$ cat config.mk
export PLATFORM = ihp-sg13g2
export DESIGN_NAME = program_loader
export DESIGN_NICKNAME = d
export VERILOG_FILES = /design/src/rtl/program_loader.sv
export SDC_FILE = /design/constraint.sdc
export NUM_CORES = 1
export LEC_CHECK = 0
export BUFFER_PORTS_ARGS = -buffer_cell sg13g2_buf_2
export CAP_MARGIN = 0
export CORE_MARGIN = 20
export CORE_UTILIZATION = 45
export CTS_CLUSTER_SIZE = 8
export DETAILED_ROUTE_END_ITERATION = 6
export HOLD_SLACK_MARGIN = 0.08
export PLACE_DENSITY = 0.66
export SETUP_SLACK_MARGIN = 0.15
export SLEW_MARGIN = 0
export SYNTH_ARGS = -nofsm -noshare
export SYNTH_HDL_FRONTEND = slang
export SYNTH_SLANG_ARGS = --single-unit
$ cat constraint.sdc
create_clock -name clk -period 3.2 [get_ports clk]
set_clock_uncertainty 0.15 [all_clocks]
set_input_delay 0.48 -clock clk [delete_from_list [all_inputs] [get_ports clk]]
set_output_delay 0.48 -clock clk [all_outputs]
set_load 0.005 [all_outputs]
$ cat src/rtl/program_loader.sv
// program_loader: boot-time image loader.
// Accepts a length-prefixed, XOR-checksummed byte stream, packs it into
// 32-bit words written to RAM from BASE_ADDR upward, and releases the CPU
// from reset only after the whole image is written and the checksum matches.
module program_loader #(
  parameter int ADDR_WIDTH = 16,
  parameter int BASE_ADDR  = 0
) (
  input  logic                  clk,
  input  logic                  reset,
  input  logic                  start,
  input  logic [7:0]            byte_in,
  input  logic                  byte_valid,
  output logic                  byte_ready,
  output logic                  mem_enable,
  output logic                  mem_read_write,
  output logic [ADDR_WIDTH-1:0] mem_address,
  output logic [31:0]           mem_data_in,
  output logic                  busy,
  output logic                  done,
  output logic                  error,
  output logic                  cpu_run,
  output logic [15:0]           words_written
);

  localparam logic [ADDR_WIDTH-1:0] BaseAddr = ADDR_WIDTH'(BASE_ADDR);

  typedef enum logic [2:0] {
    S_IDLE,
    S_LEN_HI,
    S_LEN_LO,
    S_DATA,
    S_WRITE,
    S_CSUM,
    S_DONE,
    S_ERROR
  } state_t;

  state_t                  state_q;
  logic [15:0]             len_q;
  logic [7:0]              xor_q;
  logic [1:0]              idx_q;
  logic [23:0]             word_q;
  logic [15:0]             words_q;
  logic                    mem_en_q;
  logic [ADDR_WIDTH-1:0]   addr_q;
  logic [31:0]             data_q;
  logic                    done_q;
  logic                    error_q;
  logic                    cpu_run_q;

  logic                    take;
  logic [7:0]              xor_d;
  logic [15:0]             len_d;
  logic [16:0]             words_inc_d;

  // Handshake and running-checksum helpers for the FSM below.
  assign take        = byte_valid && byte_ready;
  assign xor_d       = xor_q ^ byte_in;
  assign len_d       = {len_q[15:8], byte_in};
  assign words_inc_d = {1'b0, words_q} + 17'd1;

  // Status that is a pure function of the state register.
  assign byte_ready = (state_q == S_LEN_HI) || (state_q == S_LEN_LO) ||
                      (state_q == S_DATA)   || (state_q == S_CSUM);
  assign busy       = byte_ready || (state_q == S_WRITE);

  assign mem_enable     = mem_en_q;
  assign mem_read_write = mem_en_q;
  assign mem_address    = addr_q;
  assign mem_data_in    = data_q;
  assign done           = done_q;
  assign error          = error_q;
  assign cpu_run        = cpu_run_q;
  assign words_written  = words_q;

  // Loader FSM with all datapath and status registers.
  always_ff @(posedge clk or posedge reset) begin
    if (reset) begin
      state_q   <= S_IDLE;
      len_q     <= '0;
      xor_q     <= '0;
      idx_q     <= '0;
      word_q    <= '0;
      words_q   <= '0;
      mem_en_q  <= 1'b0;
      addr_q    <= '0;
      data_q    <= '0;
      done_q    <= 1'b0;
      error_q   <= 1'b0;
      cpu_run_q <= 1'b0;
    end else begin
      // NOTE: non-blocking default drops the strobe every cycle; only the
      // transition into WRITE raises it, so it is high for exactly that cycle.
      mem_en_q <= 1'b0;
      case (state_q)
        S_IDLE, S_DONE, S_ERROR: begin
          if (start) begin
            state_q   <= S_LEN_HI;
            xor_q     <= '0;
            idx_q     <= '0;
            words_q   <= '0;
            done_q    <= 1'b0;
            error_q   <= 1'b0;
            cpu_run_q <= 1'b0;
          end
        end
        S_LEN_HI: begin
          if (take) begin
            len_q[15:8] <= byte_in;
            xor_q       <= xor_d;
            state_q     <= S_LEN_LO;
          end
        end
        S_LEN_LO: begin
          if (take) begin
            len_q[7:0] <= byte_in;
            xor_q      <= xor_d;
            state_q    <= (len_d != 16'd0) ? S_DATA : S_CSUM;
          end
        end
        S_DATA: begin
          if (take) begin
            xor_q <= xor_d;
            idx_q <= idx_q + 2'd1;
            if (idx_q == 2'd3) begin
              // Last byte of the word goes straight to the write register.
              data_q   <= {word_q, byte_in};
              addr_q   <= BaseAddr + ADDR_WIDTH'(words_q);
              mem_en_q <= 1'b1;
              state_q  <= S_WRITE;
            end else begin
              word_q <= {word_q[15:0], byte_in};
            end
          end
        end
        S_WRITE: begin
          words_q <= words_inc_d[15:0];
          state_q <= (words_inc_d < {1'b0, len_q}) ? S_DATA : S_CSUM;
        end
        S_CSUM: begin
          if (take) begin
            if (byte_in == xor_q) begin
              state_q   <= S_DONE;
              done_q    <= 1'b1;
              cpu_run_q <= 1'b1;
            end else begin
              state_q <= S_ERROR;
              error_q <= 1'b1;
            end
          end
        end
        default: state_q <= S_IDLE;
      endcase
    end
  end

endmodule

$ cat ihp-sg13g2_excerpts/config.mk
# Excerpt of ihp-sg13g2/config.mk
# A value set with ?= is a default, which the design's own settings replace.
export DONT_USE_CELLS += \
sg13g2_lgcp_1 \
sg13g2_sighold \
sg13g2_slgcp_1 \
sg13g2_dfrbp_2
export IO_PLACER_V ?= Metal2
export IO_PLACER_H ?= Metal3
export CORE_MARGIN ?= 17.5
export PLACE_DENSITY ?= 0.65
export MIN_ROUTING_LAYER    ?= Metal2
export MAX_ROUTING_LAYER    ?= Metal5
$ cat ihp-sg13g2_excerpts/tech.lef
# Excerpt of ihp-sg13g2/lef/sg13g2_tech.lef
LAYER Metal1
  TYPE ROUTING ;
  DIRECTION HORIZONTAL ;
  PITCH 0.42 ;
  WIDTH 0.16 ;
END Metal1
LAYER Metal2
  TYPE ROUTING ;
  DIRECTION VERTICAL ;
  PITCH 0.48 ;
  WIDTH 0.20 ;
END Metal2
LAYER Metal3
  TYPE ROUTING ;
  DIRECTION HORIZONTAL ;
  PITCH 0.42 ;
  WIDTH 0.20 ;
END Metal3
LAYER Metal4
  TYPE ROUTING ;
  DIRECTION VERTICAL ;
  PITCH 0.48 ;
  WIDTH 0.20 ;
END Metal4
LAYER Metal5
  TYPE ROUTING ;
  DIRECTION HORIZONTAL ;
  PITCH 0.42 ;
  WIDTH 0.20 ;
END Metal5
# Excerpt of ihp-sg13g2/lef/sg13g2_stdcell.lef
SITE CoreSite
  CLASS CORE ;
  SIZE 0.48 BY 3.78 ;
END CoreSite
$ cat ihp-sg13g2_excerpts/setRC.tcl
# Excerpt of ihp-sg13g2/setRC.tcl
# Resistance in kohm and capacitance in pF, per um of wire. Final timing uses extracted values instead.
set_layer_rc -layer Metal2 -resistance 2.53519E-03 -capacitance 1.69121E-04
set_layer_rc -layer Metal3 -resistance 1.54329E-03 -capacitance 1.82832E-04
set_layer_rc -layer Metal4 -resistance 6.31424E-04 -capacitance 1.66454E-04
set_layer_rc -layer Metal5 -resistance 6.84051E-04 -capacitance 8.57431E-05
set_wire_rc -signal -resistance 2.07259E-03 -capacitance 1.73072E-04
set_wire_rc -clock -resistance 2.48603E-03 -capacitance 1.44812E-04
$ cat ihp-sg13g2_excerpts/cells.lib
/* An excerpt, not the whole library; the values are those that the flow read. It holds, for a
   selection of cell families, the type with the most total area after synthesis of the first run.
   It also covers part of the worst setup path after synthesis of the first run. Delay tables are
   given for some arcs of that path, cut to the rows and columns near its slews and loads. Of an
   arc's conditions, only those that set its delay on the path are kept. The other tables are
   samples, cut to their first index points. Everything else is left out. */
/* ihp-sg13g2/lib/sg13g2_stdcell_typ_1p20V_25C.lib */
library (sg13g2_stdcell_typ_1p20V_25C) {
  delay_model : table_lookup;
  capacitive_load_unit (1,pf);
  leakage_power_unit : "1pW";
  time_unit : "1ns";
  voltage_unit : "1V";
  input_threshold_pct_fall : 50;
  input_threshold_pct_rise : 50;
  nom_temperature : 25;
  nom_voltage : 1.2;
  output_threshold_pct_fall : 50;
  output_threshold_pct_rise : 50;
  slew_lower_threshold_pct_fall : 20;
  slew_lower_threshold_pct_rise : 20;
  slew_upper_threshold_pct_fall : 80;
  slew_upper_threshold_pct_rise : 80;
  operating_conditions (sg13g2_stdcell_typ_1p20V_25C) {
    process : 1;
    temperature : 25;
    voltage : 1.2;
  }
  lu_table_template (TIMING_DELAY_7x7ds1) {
    variable_1 : input_net_transition;
    variable_2 : total_output_net_capacitance;
  }
  power_lut_template (passive_POWER_7x1ds1) {
    variable_1 : input_transition_time;
  }
  cell (sg13g2_a21o_1) {
    area : 12.7008;
    pin (X) {
      direction : "output";
      function : "((A1*A2)+B1)";
      timing () {
        related_pin : "B1";
        timing_sense : positive_unate;
        timing_type : combinational;
        when : "(A1 * !A2)";
        cell_fall (TIMING_DELAY_7x7ds1) {
          index_1 ("0.0186, 0.0966, 0.174");
          index_2 ("0.001, 0.0234");
          values ( \
            "0.0901402, 0.154753", \
            "0.12255, 0.187535", \
            "0.146158, 0.212662" \
          );
        }
      }
    }
    pin (A1) {
      direction : "input";
      capacitance : 0.00271758;
    }
    pin (A2) {
      direction : "input";
      capacitance : 0.00280734;
    }
    pin (B1) {
      direction : "input";
      capacitance : 0.00263163;
    }
  }
  cell (sg13g2_buf_1) {
    area : 7.2576;
    cell_leakage_power : 110.317;
    pin (X) {
      direction : "output";
      function : "A";
    }
    pin (A) {
      direction : "input";
      capacitance : 0.00226339;
    }
  }
  cell (sg13g2_dfrbpq_1) {
    area : 48.9888;
    cell_leakage_power : 510.516;
    pin (Q) {
      direction : "output";
      function : "IQ";
      timing () {
        related_pin : "CLK";
        timing_sense : non_unate;
        timing_type : rising_edge;
        cell_rise (TIMING_DELAY_7x7ds1) {
          index_1 ("0.0186, 0.0966");
          index_2 ("0.001, 0.0234");
          values ( \
            "0.156312, 0.221556", \
            "0.193883, 0.259702" \
          );
        }
      }
    }
    pin (CLK) {
      direction : "input";
      capacitance : 0.00276968;
      internal_power () {
        rise_power (passive_POWER_7x1ds1) {
          index_1 ("0.0186, 0.0966");
          values ( \
            "0.0110468, 0.0106605" \
          );
        }
      }
    }
    pin (D) {
      direction : "input";
      capacitance : 0.00141962;
    }
    pin (RESET_B) {
      direction : "input";
      capacitance : 0.00508666;
    }
    ff (IQ,IQN) {
      clear : "RESET_B'";
      clocked_on : "CLK";
      next_state : "D";
    }
  }
  cell (sg13g2_mux2_1) {
    area : 18.144;
    cell_leakage_power : 246.339;
    pin (X) {
      direction : "output";
      function : "(!S*A0)+(S*A1)";
    }
    pin (A0) {
      direction : "input";
      capacitance : 0.00278055;
    }
    pin (A1) {
      direction : "input";
      capacitance : 0.00288461;
    }
    pin (S) {
      direction : "input";
      capacitance : 0.00505031;
    }
  }
  cell (sg13g2_o21ai_1) {
    area : 9.072;
    cell_leakage_power : 126.64;
    pin (Y) {
      direction : "output";
      function : "!((A1+A2)*B1)";
      timing () {
        related_pin : "A2";
        timing_sense : negative_unate;
        timing_type : combinational;
        cell_rise (TIMING_DELAY_7x7ds1) {
          index_1 ("0.0186, 0.0966");
          index_2 ("0.001, 0.0234, 0.039");
          values ( \
            "0.0584838, 0.216364, 0.323736", \
            "0.0878974, 0.251992, 0.359716" \
          );
        }
      }
    }
    pin (A1) {
      direction : "input";
      capacitance : 0.00337155;
    }
    pin (A2) {
      direction : "input";
      capacitance : 0.0033406;
    }
    pin (B1) {
      direction : "input";
      capacitance : 0.00320963;
    }
  }
  cell (sg13g2_xor2_1) {
    area : 14.5152;
    pin (X) {
      direction : "output";
      function : "(A^B)";
      timing () {
        related_pin : "B";
        timing_sense : non_unate;
        timing_type : combinational;
        cell_fall (TIMING_DELAY_7x7ds1) {
          index_1 ("0.174, 0.3294, 0.6408");
          index_2 ("0.001, 0.0234, 0.039");
          values ( \
            "0.0867431, 0.213214, 0.281447", \
            "0.112062, 0.271723, 0.351199", \
            "0.147339, 0.359064, 0.459297" \
          );
        }
      }
    }
    pin (A) {
      direction : "input";
      capacitance : 0.00574527;
    }
    pin (B) {
      direction : "input";
      capacitance : 0.00513561;
    }
  }
}
# The excerpt's cells in the synthesized netlist of the first run
[synth_cell_usage]
columns = ["cell_type", "count", "total_area_um2"]
rows = [
  ["dfrbpq_1", 120, 5878.7],
  ["mux2_1", 85, 1542.2],
  ["o21ai_1", 66, 598.8],
  ["buf_1", 45, 326.6],
  ["xor2_1", 13, 188.7],
  ["a21o_1", 6, 76.2],
  ["other types (25)", 240, 2229.7],
  ["total", 575, 10840.9],
]

# Slew, load and delay along the worst setup path after synthesis of the first run
# Ideal clock, no wire load.
[synth_launch]
path_type = "register to register"
launch_clock_arrival_ns = 0.0000
[synth_arcs]
columns = ["cell_type", "pins", "edge_in_out", "in_slew_ns", "load_cap_pF", "arc_delay_ns"]
rows = [
  ["dfrbpq_1", "CLK -> Q", "rise -> rise", 0.0000, 0.0137, 0.1843],
  ["buf_8", "A -> X", "rise -> rise", 0.0659, 0.0311, 0.0907],
  ["nand4_1", "C -> Y", "rise -> fall", 0.0309, 0.0147, 0.1926],
  ["nor4_2", "A -> Y", "fall -> rise", 0.1969, 0.0267, 0.3140],
  ["xor2_1", "B -> X", "rise -> fall", 0.2849, 0.0030, 0.1179],
  ["a221oi_1", "A2 -> Y", "fall -> rise", 0.0826, 0.0060, 0.1884],
  ["nand4_1", "A -> Y", "rise -> fall", 0.1448, 0.0026, 0.1084],
  ["a21o_1", "B1 -> X", "fall -> fall", 0.0864, 0.0032, 0.1245],
  ["o21ai_1", "A2 -> Y", "fall -> rise", 0.0289, 0.0063, 0.1000],
  ["a21o_1", "A2 -> X", "rise -> rise", 0.0994, 0.0014, 0.1201],
]
[synth_path_end]
arrival_time_ns = 1.5410
required_ns = 2.9332
slack_ns = 1.3923

==> results of run 1 <==
metrics by stage:
step           instances  cell area (sq um)  setup slack, ps  utilization [%]
5_1_grt              717              13100              910             55.8
2_1_floorplan        575              10800              307                -
3_3_place_gp         660              11500             1050             49.2
4_1_cts              717              13100             1090             55.8
3_5_place_dp         660              11500              969             49.2
6_report             717              13100             1120             55.8
cells by family after synthesis:
group	synth area share (%)
buffers and inverters	5.37
multiplexers	14.2
flip-flops	54.2
AO/OA/AOI/OAI	10.0
AND/OR/NAND/NOR	14.0
XOR/XNOR	2.14
registers in the layout (all words and copies together), names as in the netlist:
| register | count |
|---|---|
| state_q | 3 |
| cpu_run | 1 |
| error | 1 |
| mem_enable | 1 |
| mem_address | 16 |
| xor_q | 8 |
| words_written | 16 |
| len_q | 16 |
| mem_data_in | 32 |
| word_q | 24 |
| idx_q | 2 |
layer usage:
metal | GRT usage, % | vias to the layer above | wire, um
Metal5 | 0 | - | 42
Metal4 | 0 | 2 | 517
Metal3 | 11.6 | 99 | 9350
Metal2 | 18.5 | 2171 | 10800
Metal1 | - | 2374 | -
worst paths after layout:
| check | from | end | slack (ps) | depth (start not counted) |
|---|---|---|---|---|
| max | words_written[0] | state_q[1] | 1120 | 8 |
| min | error | error | 140 | 2 |
| max reg2reg | words_written[0] | state_q[1] | 1120 | 8 |
| min reg2reg | error | error | 140 | 2 |
| max in group asynchronous | reset | mem_enable | 1810 | 5 |
| min in group asynchronous | reset | word_q[4] | 300 | 2 |
cell type report:
cell class	instances	area [sq um]	share of cell area, %
Clock buffer	49	1500	11.5
Clock inverter	8	43.5	0.333
Inverter	23	125	0.956
Multi-Input combinational cell	378	4380	33.5
Sequential cell	120	5880	44.9
Timing Repair Buffer	139	1160	8.86
power by group through the flow:
stage	sequential (mW)	combinational, mW	clock (mW)
2_1_floorplan	2.90	0.787	0
3_3_place_gp	2.97	1.05	0
3_5_place_dp	2.98	1.08	0
4_1_cts	2.96	1.09	2.09
5_1_grt	3.01	1.20	2.16
6_report	2.96	1.08	2.07
layout by cell type (no fill, tap or decap), drive strengths merged:
cell type  Yosys  final
a21o           6      6
a21oi         22     22
a221oi        11     11
a22oi          5      5
and2           8      8
and3           5      5
and4           7      7
buf           54    188
dfrbpq       120    120
inv           23     31
mux2          85     85
nand2         39     39
nand2b        14     14
nand3          8      8
nand3b         2      2
nand4          9      9
nor2          37     37
nor2b          9      9
nor3          16     16
nor4           8      8
o21ai         66     66
or2            3      3
or3            1      1
or4            1      1
xnor2          3      3
xor2          13     13
tightest hold or removal path: cells and delay by family, from the launching register on:
kind / cells / cell delay, ps
flip-flops: 1 / 170
AO/OA/AOI/OAI: 2 / 80
==> qor.csv, run 1 <==
stage,metric,value,unit
outcome,outcome,finished with violations,
outcome,violations,fanout limit,
layout,final_nets,723,
setup_path,crit_path_end_kind,flop,
yosys,postSynthAreaPerCell,18.9,sq um
clock_tree,ctsResizeCount,0,
drt,ant_nets,0,
clock_tree,cts_htree_levels,5,
yosys,synth_nets,587,
setup_path,worstPathRequired,3300,ps
setup_path,cp_cell_sequence,nand4_1 -> nor4_2 -> xor2_1 -> a221oi_1 -> nand4_1 -> a21o_1 -> o21ai_1 -> a21o_1,
power_and_ir_drop,swShare,22.2,%
drt,avgViaCountPerCell,6.48,
power_and_ir_drop,p_sw,1.35,mW
clock_tree,clk_path_buf_depth,3,
yosys,yosysUniqueCellTypes,31,
global_routing,antenna_found_initial,0,
setup_path,crit_buf_inv,0,
drt,drt_drc_violations_left,0,
yosys,ys_ff_latch,120,
yosys,synth_top_area_cell,dfrbpq_1,
timing,maxSlewHeadroom,80.7,%
place,globalplace.congestion,0.550,
power_and_ir_drop,leakage,747,nW
floorplan,die_x,195,um
layout,layout-drive-gt1-share,19.0,%
yosys,synth_most_common_cell,dfrbpq_1,
setup_path,worstPathMaxFanout,8,
global_routing,grt_usage,7.36,%
setup_path,critPathKind,reg2reg,
setup_path,setup.worst_path.start_class,flop,
power_and_ir_drop,p_clk_share,33.9,%
floorplan,core,23400,sq um
yosys,yosysSeqAreaShare,54.2,%
power_and_ir_drop,p_int,4.76,mW
timing,finalMaxSlewViolations,0,
drt,wirelength,20700,um
timing,fanout_violations,1,
global_routing,grt_pass1_vias,4827,
yosys,syn_area,10800,sq um
timing,fin_setup_tns,0,ps
drt,vias,4646,
global_routing,grt_max_degree,17,
timing,setup_viol,0,
power_and_ir_drop,p_total,6.11,mW
floorplan,die_y,195,um
floorplan,ioPinCount,83,
timing,period_share,65.0,%
layout,n_antenna_cell,0,
timing,rsz0062_at_grt,no,
setup_path,crit_slowest_cell,nor4_2,
floorplan,rows,40,
job,cap_violations,0,
yosys,synth_ff_type,dfrbpq_1,
power_and_ir_drop,vdd_drop_max,6410,uV
timing,fin_hold_ws,138,ps
floorplan,die-area,38100,sq um
power_and_ir_drop,seqPwrFrac,48.4,%
yosys,synth_cells,575,
global_routing,grt-ovfl-total,0,
clock_tree,root_buffer,buf_8,
clock_tree,cts_sinks,120,
layout,syn_to_final_growth,20.8,%
yosys,ys_top_cells_by_area,"dfrbpq_1 (54%), mux2_1 (14%), o21ai_1 (5.5%), buf_1 (3.0%), nand2_1 (2.6%)",
floorplan,initial_utilization,46.2,%
clock_tree,cts_tree,built,
layout,nFillCells,1214,
timing,maxClockFrequency,481,MHz
clock_tree,hold_buffers,0,
yosys,yosys_warnings,1,
setup_path,cp.arrival,2180,ps
place,hpwl,15200,um
setup_path,critPathMaxStageDelay,410,ps
yosys,synth_common_cells,"dfrbpq_1 (120), mux2_1 (85), o21ai_1 (66), buf_1 (45), nand2_1 (39)",
power_and_ir_drop,powerDensity,467,nW/um^2
timing,post-route-min-period,2080,ps
place,numPortBuffers,82,
yosys,synth_top_area_share,54.2,%
clock_tree,postCtsSetupRepairBufs,0,
setup_path,crit_family,simple AND/OR/NAND/NOR gates,
clock_tree,cts_buffers,49,
clock_tree,clk_pin_slew,20,ps
floorplan,taps,0,
worst_hold_path,hold_path_class,reg2reg,
global_routing,grt_pass1_wl,32600,um
drt,first_pass_iters,4,
drt,post_drt_wl_per_cell,28.9,um
timing,worstMarginPinSlew,485,ps
power_and_ir_drop,pwr-share-comb,17.8,%
drt,drt_iter0_markers,229,
clock_tree,clock_latency,360,ps
timing,hold_viol_final,0,
(Power assumes the default switching activity.)
==> run 2, diff against run 1 <==
PLACE_DENSITY = 0.69   (was 0.66)
clock period = 1.73 ns   (was 3.2 ns; I/O delays follow)
==> qor.csv, run 2 (synthesis results as in run 1) <==
stage,metric,value,unit
layout,n_antenna_cell,0,
timing,hold_viol_final,0,
timing,rsz0062_at_grt,yes,
drt,drt_iter0_markers,267,
layout,syn_to_final_growth,28.7,%
power_and_ir_drop,powerDensity,831,nW/um^2
worst_hold_path,hold_path_class,reg2reg,
timing,finalMaxSlewViolations,0,
layout,final_area,13900,sq um
setup_path,r2r-start,words_written[6],
floorplan,die-area,38100,sq um
timing,maxClockFrequency,572,MHz
clock_tree,root_buffer,buf_8,
floorplan,die_x,195,um
global_routing,grt-ovfl-total,0,
timing,worstMarginPinSlew,359,ps
drt,vias,4945,
setup_path,worstPathRequired,1830,ps
place,numPortBuffers,82,
layout,mostFrequentLayoutCells,"dfrbpq_1 (113), buf_2 (98), buf_1 (89), mux2_1 (85), o21ai_1 (66)",
setup_path,cp.depth,11,
worst_hold_path,min-delay-start,error,
global_routing,grt_usage,7.73,%
setup_path,r2r_setup_slack,-20,ps
global_routing,grt_pass1_vias,5138,
power_and_ir_drop,vdd_drop_max,13300,uV
layout,largest_register_ffs,32,
job,cap_violations,0,
floorplan,ioPinCount,83,
outcome,outcome,finished with violations,
drt,wirelength,21800,um
clock_tree,clk_pin_slew,30,ps
clock_tree,cts_buffers,49,
timing,maxSlewHeadroom,85.7,%
layout,layout-drive-gt1-share,23.4,%
floorplan,die_y,195,um
place,globalplace.congestion,0.535,
setup_path,crit_family,simple AND/OR/NAND/NOR gates,
timing,period_share,101,%
global_routing,grt_max_degree,17,
timing,fin_setup_tns,-19.8,ps
place,place_ws,-65.8,ps
clock_tree,cts_tree,built,
clock_tree,clk_path_buf_depth,3,
setup_path,r2r-end,state_q[1],
layout,final_nets,792,
drt,ant_nets,0,
place,placedCellCount,708,
global_routing,antenna_found_initial,0,
setup_path,reg2reg_depth,11,
setup_path,cp.arrival,1850,ps
place,hpwl,15600,um
setup_path,critPathKind,reg2reg,
setup_path,cp-endpoint,state_q[1],
clock_tree,clock_latency,370,ps
timing,setup_ws,-19.8,ps
drt,post_drt_wl_per_cell,27.7,um
setup_path,setup.worst_path.start_class,flop,
setup_path,cp_cell_sequence,nand4_1 -> nor4_2 -> buf_1 -> buf_2 -> nor3_2 -> nor4_2 -> buf_1 -> nor3_2 -> nor3_2 -> o21ai_1 -> a21o_1,
drt,first_pass_iters,4,
power_and_ir_drop,p_total,11.6,mW
setup_path,worstPathMaxFanout,5,
timing,post-route-min-period,1750,ps
setup_path,crit_buf_inv,3,
drt,drt_drc_violations_left,0,
floorplan,rows,40,
clock_tree,cts_htree_levels,5,
timing,fanout_violations,1,
setup_path,crit_path_frequent_cell,nor3_2,
drt,avgViaCountPerCell,6.28,
setup_path,crit_path_end_kind,flop,
floorplan,initial_utilization,46.2,%
layout,layout.cells.non_filler,787,
floorplan,core,23400,sq um
floorplan,taps,0,
power_and_ir_drop,leakage,709,nW
setup_path,crit_slowest_cell,nor4_2,
timing,setup_viol,1,
outcome,violations,"fanout limit, setup timing",
clock_tree,cts_sinks,120,
setup_path,critPathMaxStageDelay,220,ps
global_routing,grt_pass1_wl,34400,um
place,placed_area,12000,sq um
setup_path,crit_start,words_written[6],
layout,final_common_cell,dfrbpq_1,
[run 2: area by class of cell]
| type | count | area, sq um |
|---|---|---|
| Inverter | 23 | 131 |
| Clock buffer | 50 | 1510 |
| Clock inverter | 8 | 43.5 |
| Timing Repair Buffer | 208 | 1930 |
| Multi-Input combinational cell | 378 | 4440 |
| Sequential cell | 120 | 5890 |
| Fill cell | 1175 | 9490 |
[run 2: through the flow]
step | hold slack [ps] | utilization (%)
2_1_floorplan | 119 | -
4_1_cts | 148 | 59.1
6_report | 146 | 59.5
3_5_place_dp | 145 | 51.1
5_1_grt | 158 | 59.5
3_3_place_gp | 126 | 51.1
[run 2: repair_timing]
| action | in CTS | in global routing |
|---|---|---|
| pin swaps | 10 | 9 |
| resized for setup | 19 | 13 |
| hold buffers | 11 | 0 |
| cloned | 0 | 0 |
| setup endpoints to repair | 3 | 8 |
| setup buffers | 7 | 3 |
| hold endpoints to repair | 46 | 0 |
[run 2: worst min-delay path by stage]
stage	depth (start not counted)	endpoint	slack, ps
finish	2	error	150
global route	1	word_q[13]	160
CTS	5	error	150
detailed placement	2	error	140
global placement	2	error	130
floorplan	2	error	120
[run 2: per-layer routing]
metal / global-route usage, % / wire [um] / vias up
Metal5: 0 / 18 / -
Metal2: 20.2 / 11900 / 2300
Metal3: 11.6 / 9210 / 121
Metal1: - / - / 2522
Metal4: 0 / 646 / 2
[run 2: report_power, final]
part	internal (mW)	switching, mW	total, mW
Sequential	5.04	0.463	5.50
Clock	2.76	1.10	3.86
Combinational	1.18	1.05	2.23
Total	8.97	2.62	11.6
[run 2: worst reg2reg max path: cells and delay by family (launching register included)]
kind | cells | stage delay, ps
buffers and inverters | 3 | 310
AO/OA/AOI/OAI | 2 | 200
AND/OR/NAND/NOR | 6 | 780
flip-flops | 1 | 200
==> run 3, diff against run 2 <==
REMOVE_ABC_BUFFERS = 1   (was unset)
==> qor.csv, run 3 (synthesis results as in run 1) <==
stage,metric,value,unit
setup_path,setup.worst_path.start_class,flop,
power_and_ir_drop,leakage,714,nW
floorplan,die_y,195,um
place,globalplace.congestion,0.541,
timing,period_share,103,%
clock_tree,cts_sinks,120,
global_routing,grt_pass1_vias,4987,
power_and_ir_drop,powerDensity,830,nW/um^2
layout,n_antenna_cell,0,
place,placed_area,11900,sq um
timing,hold_viol_final,0,
global_routing,metal3_usage,11.3,%
setup_path,crit_path_end_kind,flop,
place,numPortBuffers,82,
floorplan,taps,0,
power_and_ir_drop,p_total,11.4,mW
floorplan,initial_utilization,46.2,%
place,place_ws,-76.5,ps
timing,rsz0062_at_grt,yes,
global_routing,grt-busiest-layer,Metal2,
drt,drt_iter0_markers,320,
clock_tree,cts_buffers,49,
global_routing,grt_max_degree,17,
floorplan,core,23400,sq um
global_routing,grt_usage,7.42,%
timing,maxClockFrequency,563,MHz
global_routing,use_metal2,19.2,%
clock_tree,clk_path_buf_depth,3,
drt,vias,4843,
global_routing,grt-ovfl-total,0,
clock_tree,clk_pin_slew,20,ps
global_routing,grt_pass1_wl,33300,um
clock_tree,root_buffer,buf_8,
layout,nFillCells,1194,
drt,drt_drc_violations_left,0,
layout,mostFrequentLayoutCells,"dfrbpq_1 (115), buf_2 (107), mux2_1 (84), buf_1 (69), o21ai_1 (66)",
timing,post-route-min-period,1780,ps
setup_path,crit_slowest_cell,dfrbpq_1,
timing,fin_setup_tns,-58.2,ps
layout,largest_register_ffs,32,
layout,syn_to_final_growth,27.1,%
worst_hold_path,hold_path_class,in2reg,
setup_path,critPathMaxStageDelay,210,ps
outcome,outcome,finished with violations,
place,hpwl,15500,um
setup_path,cp_cell_sequence,nand4_1 -> buf_2 -> nor3_2 -> nand2_2 -> a221oi_1 -> nand4_1 -> a21o_1 -> o21ai_1 -> a21o_1,
drt,post_drt_wl_per_cell,27.3,um
layout,layout-drive-gt1-share,23.8,%
timing,fanout_violations,1,
drt,ant_nets,0,
global_routing,antenna_found_initial,0,
setup_path,worstPathRequired,1820,ps
outcome,violations,"fanout limit, setup timing",
setup_path,reg2reg_depth,9,
job,cap_violations,0,
timing,finalMaxSlewViolations,0,
setup_path,worstPathMaxFanout,5,
timing,maxSlewHeadroom,86.6,%
timing,setup_viol,2,
layout,final_nets,779,
power_and_ir_drop,vdd_drop_max,14100,uV
setup_path,critPathKind,reg2reg,
clock_tree,cts_tree,built,
setup_path,cp.arrival,1870,ps
clock_tree,clock_latency,370,ps
drt,avgViaCountPerCell,6.27,
timing,setup_ws,-45.9,ps
worst_hold_path,hold_depth,4,
drt,wirelength,21100,um
clock_tree,cts_htree_levels,5,
timing,worstMarginPinSlew,337,ps
layout,final_common_cell,dfrbpq_1,
global_routing,grt_util_metal4,0.128,%
floorplan,ioPinCount,83,
floorplan,rows,40,
drt,first_pass_iters,4,
floorplan,die-area,38100,sq um
floorplan,die_x,195,um
layout,final_area,13800,sq um
## run 3: worst max-delay path: cells and delay by family, from the launching register on
family	cells	cell delay [ps]
AOI/OAI and AO/OA	4	610
buffers and inverters	1	130
and+or+nand+nor	4	550
DFF	1	210
## run 3: final timing paths
check                                  from              end  slack [ps]
setup / recovery           words_written[6]       state_q[1]         -50
hold / removal                        start         idx_q[0]         100
setup reg to reg           words_written[6]       state_q[1]         -50
hold reg to reg                       error            error         140
max in group asynchronous             reset  mem_data_in[12]         480
min in group asynchronous             reset       word_q[16]         430
## run 3: layer usage
layer / vias to the layer above / routed length, um
Metal1: 2505 / -
Metal4: 2 / 696
Metal3: 145 / 9160
Metal2: 2191 / 11300
Metal5: - / 8
## run 3: what timing repair did
action	in CTS	in global routing
gates resized for setup	16	13
pin swaps	13	13
hold buffers	11	0
setup buffers	3	1
hold endpoints to repair	45	0
setup endpoints to repair	3	13
## run 3: where the power goes
part | total [mW] | switching (mW) | internal (mW)
Clock | 3.81 | 1.06 | 2.75
Sequential | 5.47 | 0.432 | 5.03
Combinational | 2.16 | 1.04 | 1.11
Total | 11.4 | 2.54 | 8.90
## run 3: layout make-up
type,count,area [sq um],area share (%)
inverters,23,125,0.908
repair buffers,195,1800,13.1
clock inverters,8,43.5,0.316
flip-flops and latches,120,5890,42.7
clock buffers,49,1500,10.9
multi-input cells,378,4420,32.0
## run 3: through the flow
step	hold slack [ps]	utilization, %	std cells
2_1_floorplan	119	-	521
3_3_place_gp	125	51.0	701
3_5_place_dp	129	51.0	701
4_1_cts	86.8	58.6	772
5_1_grt	114	58.8	773
6_report	98.8	58.8	773
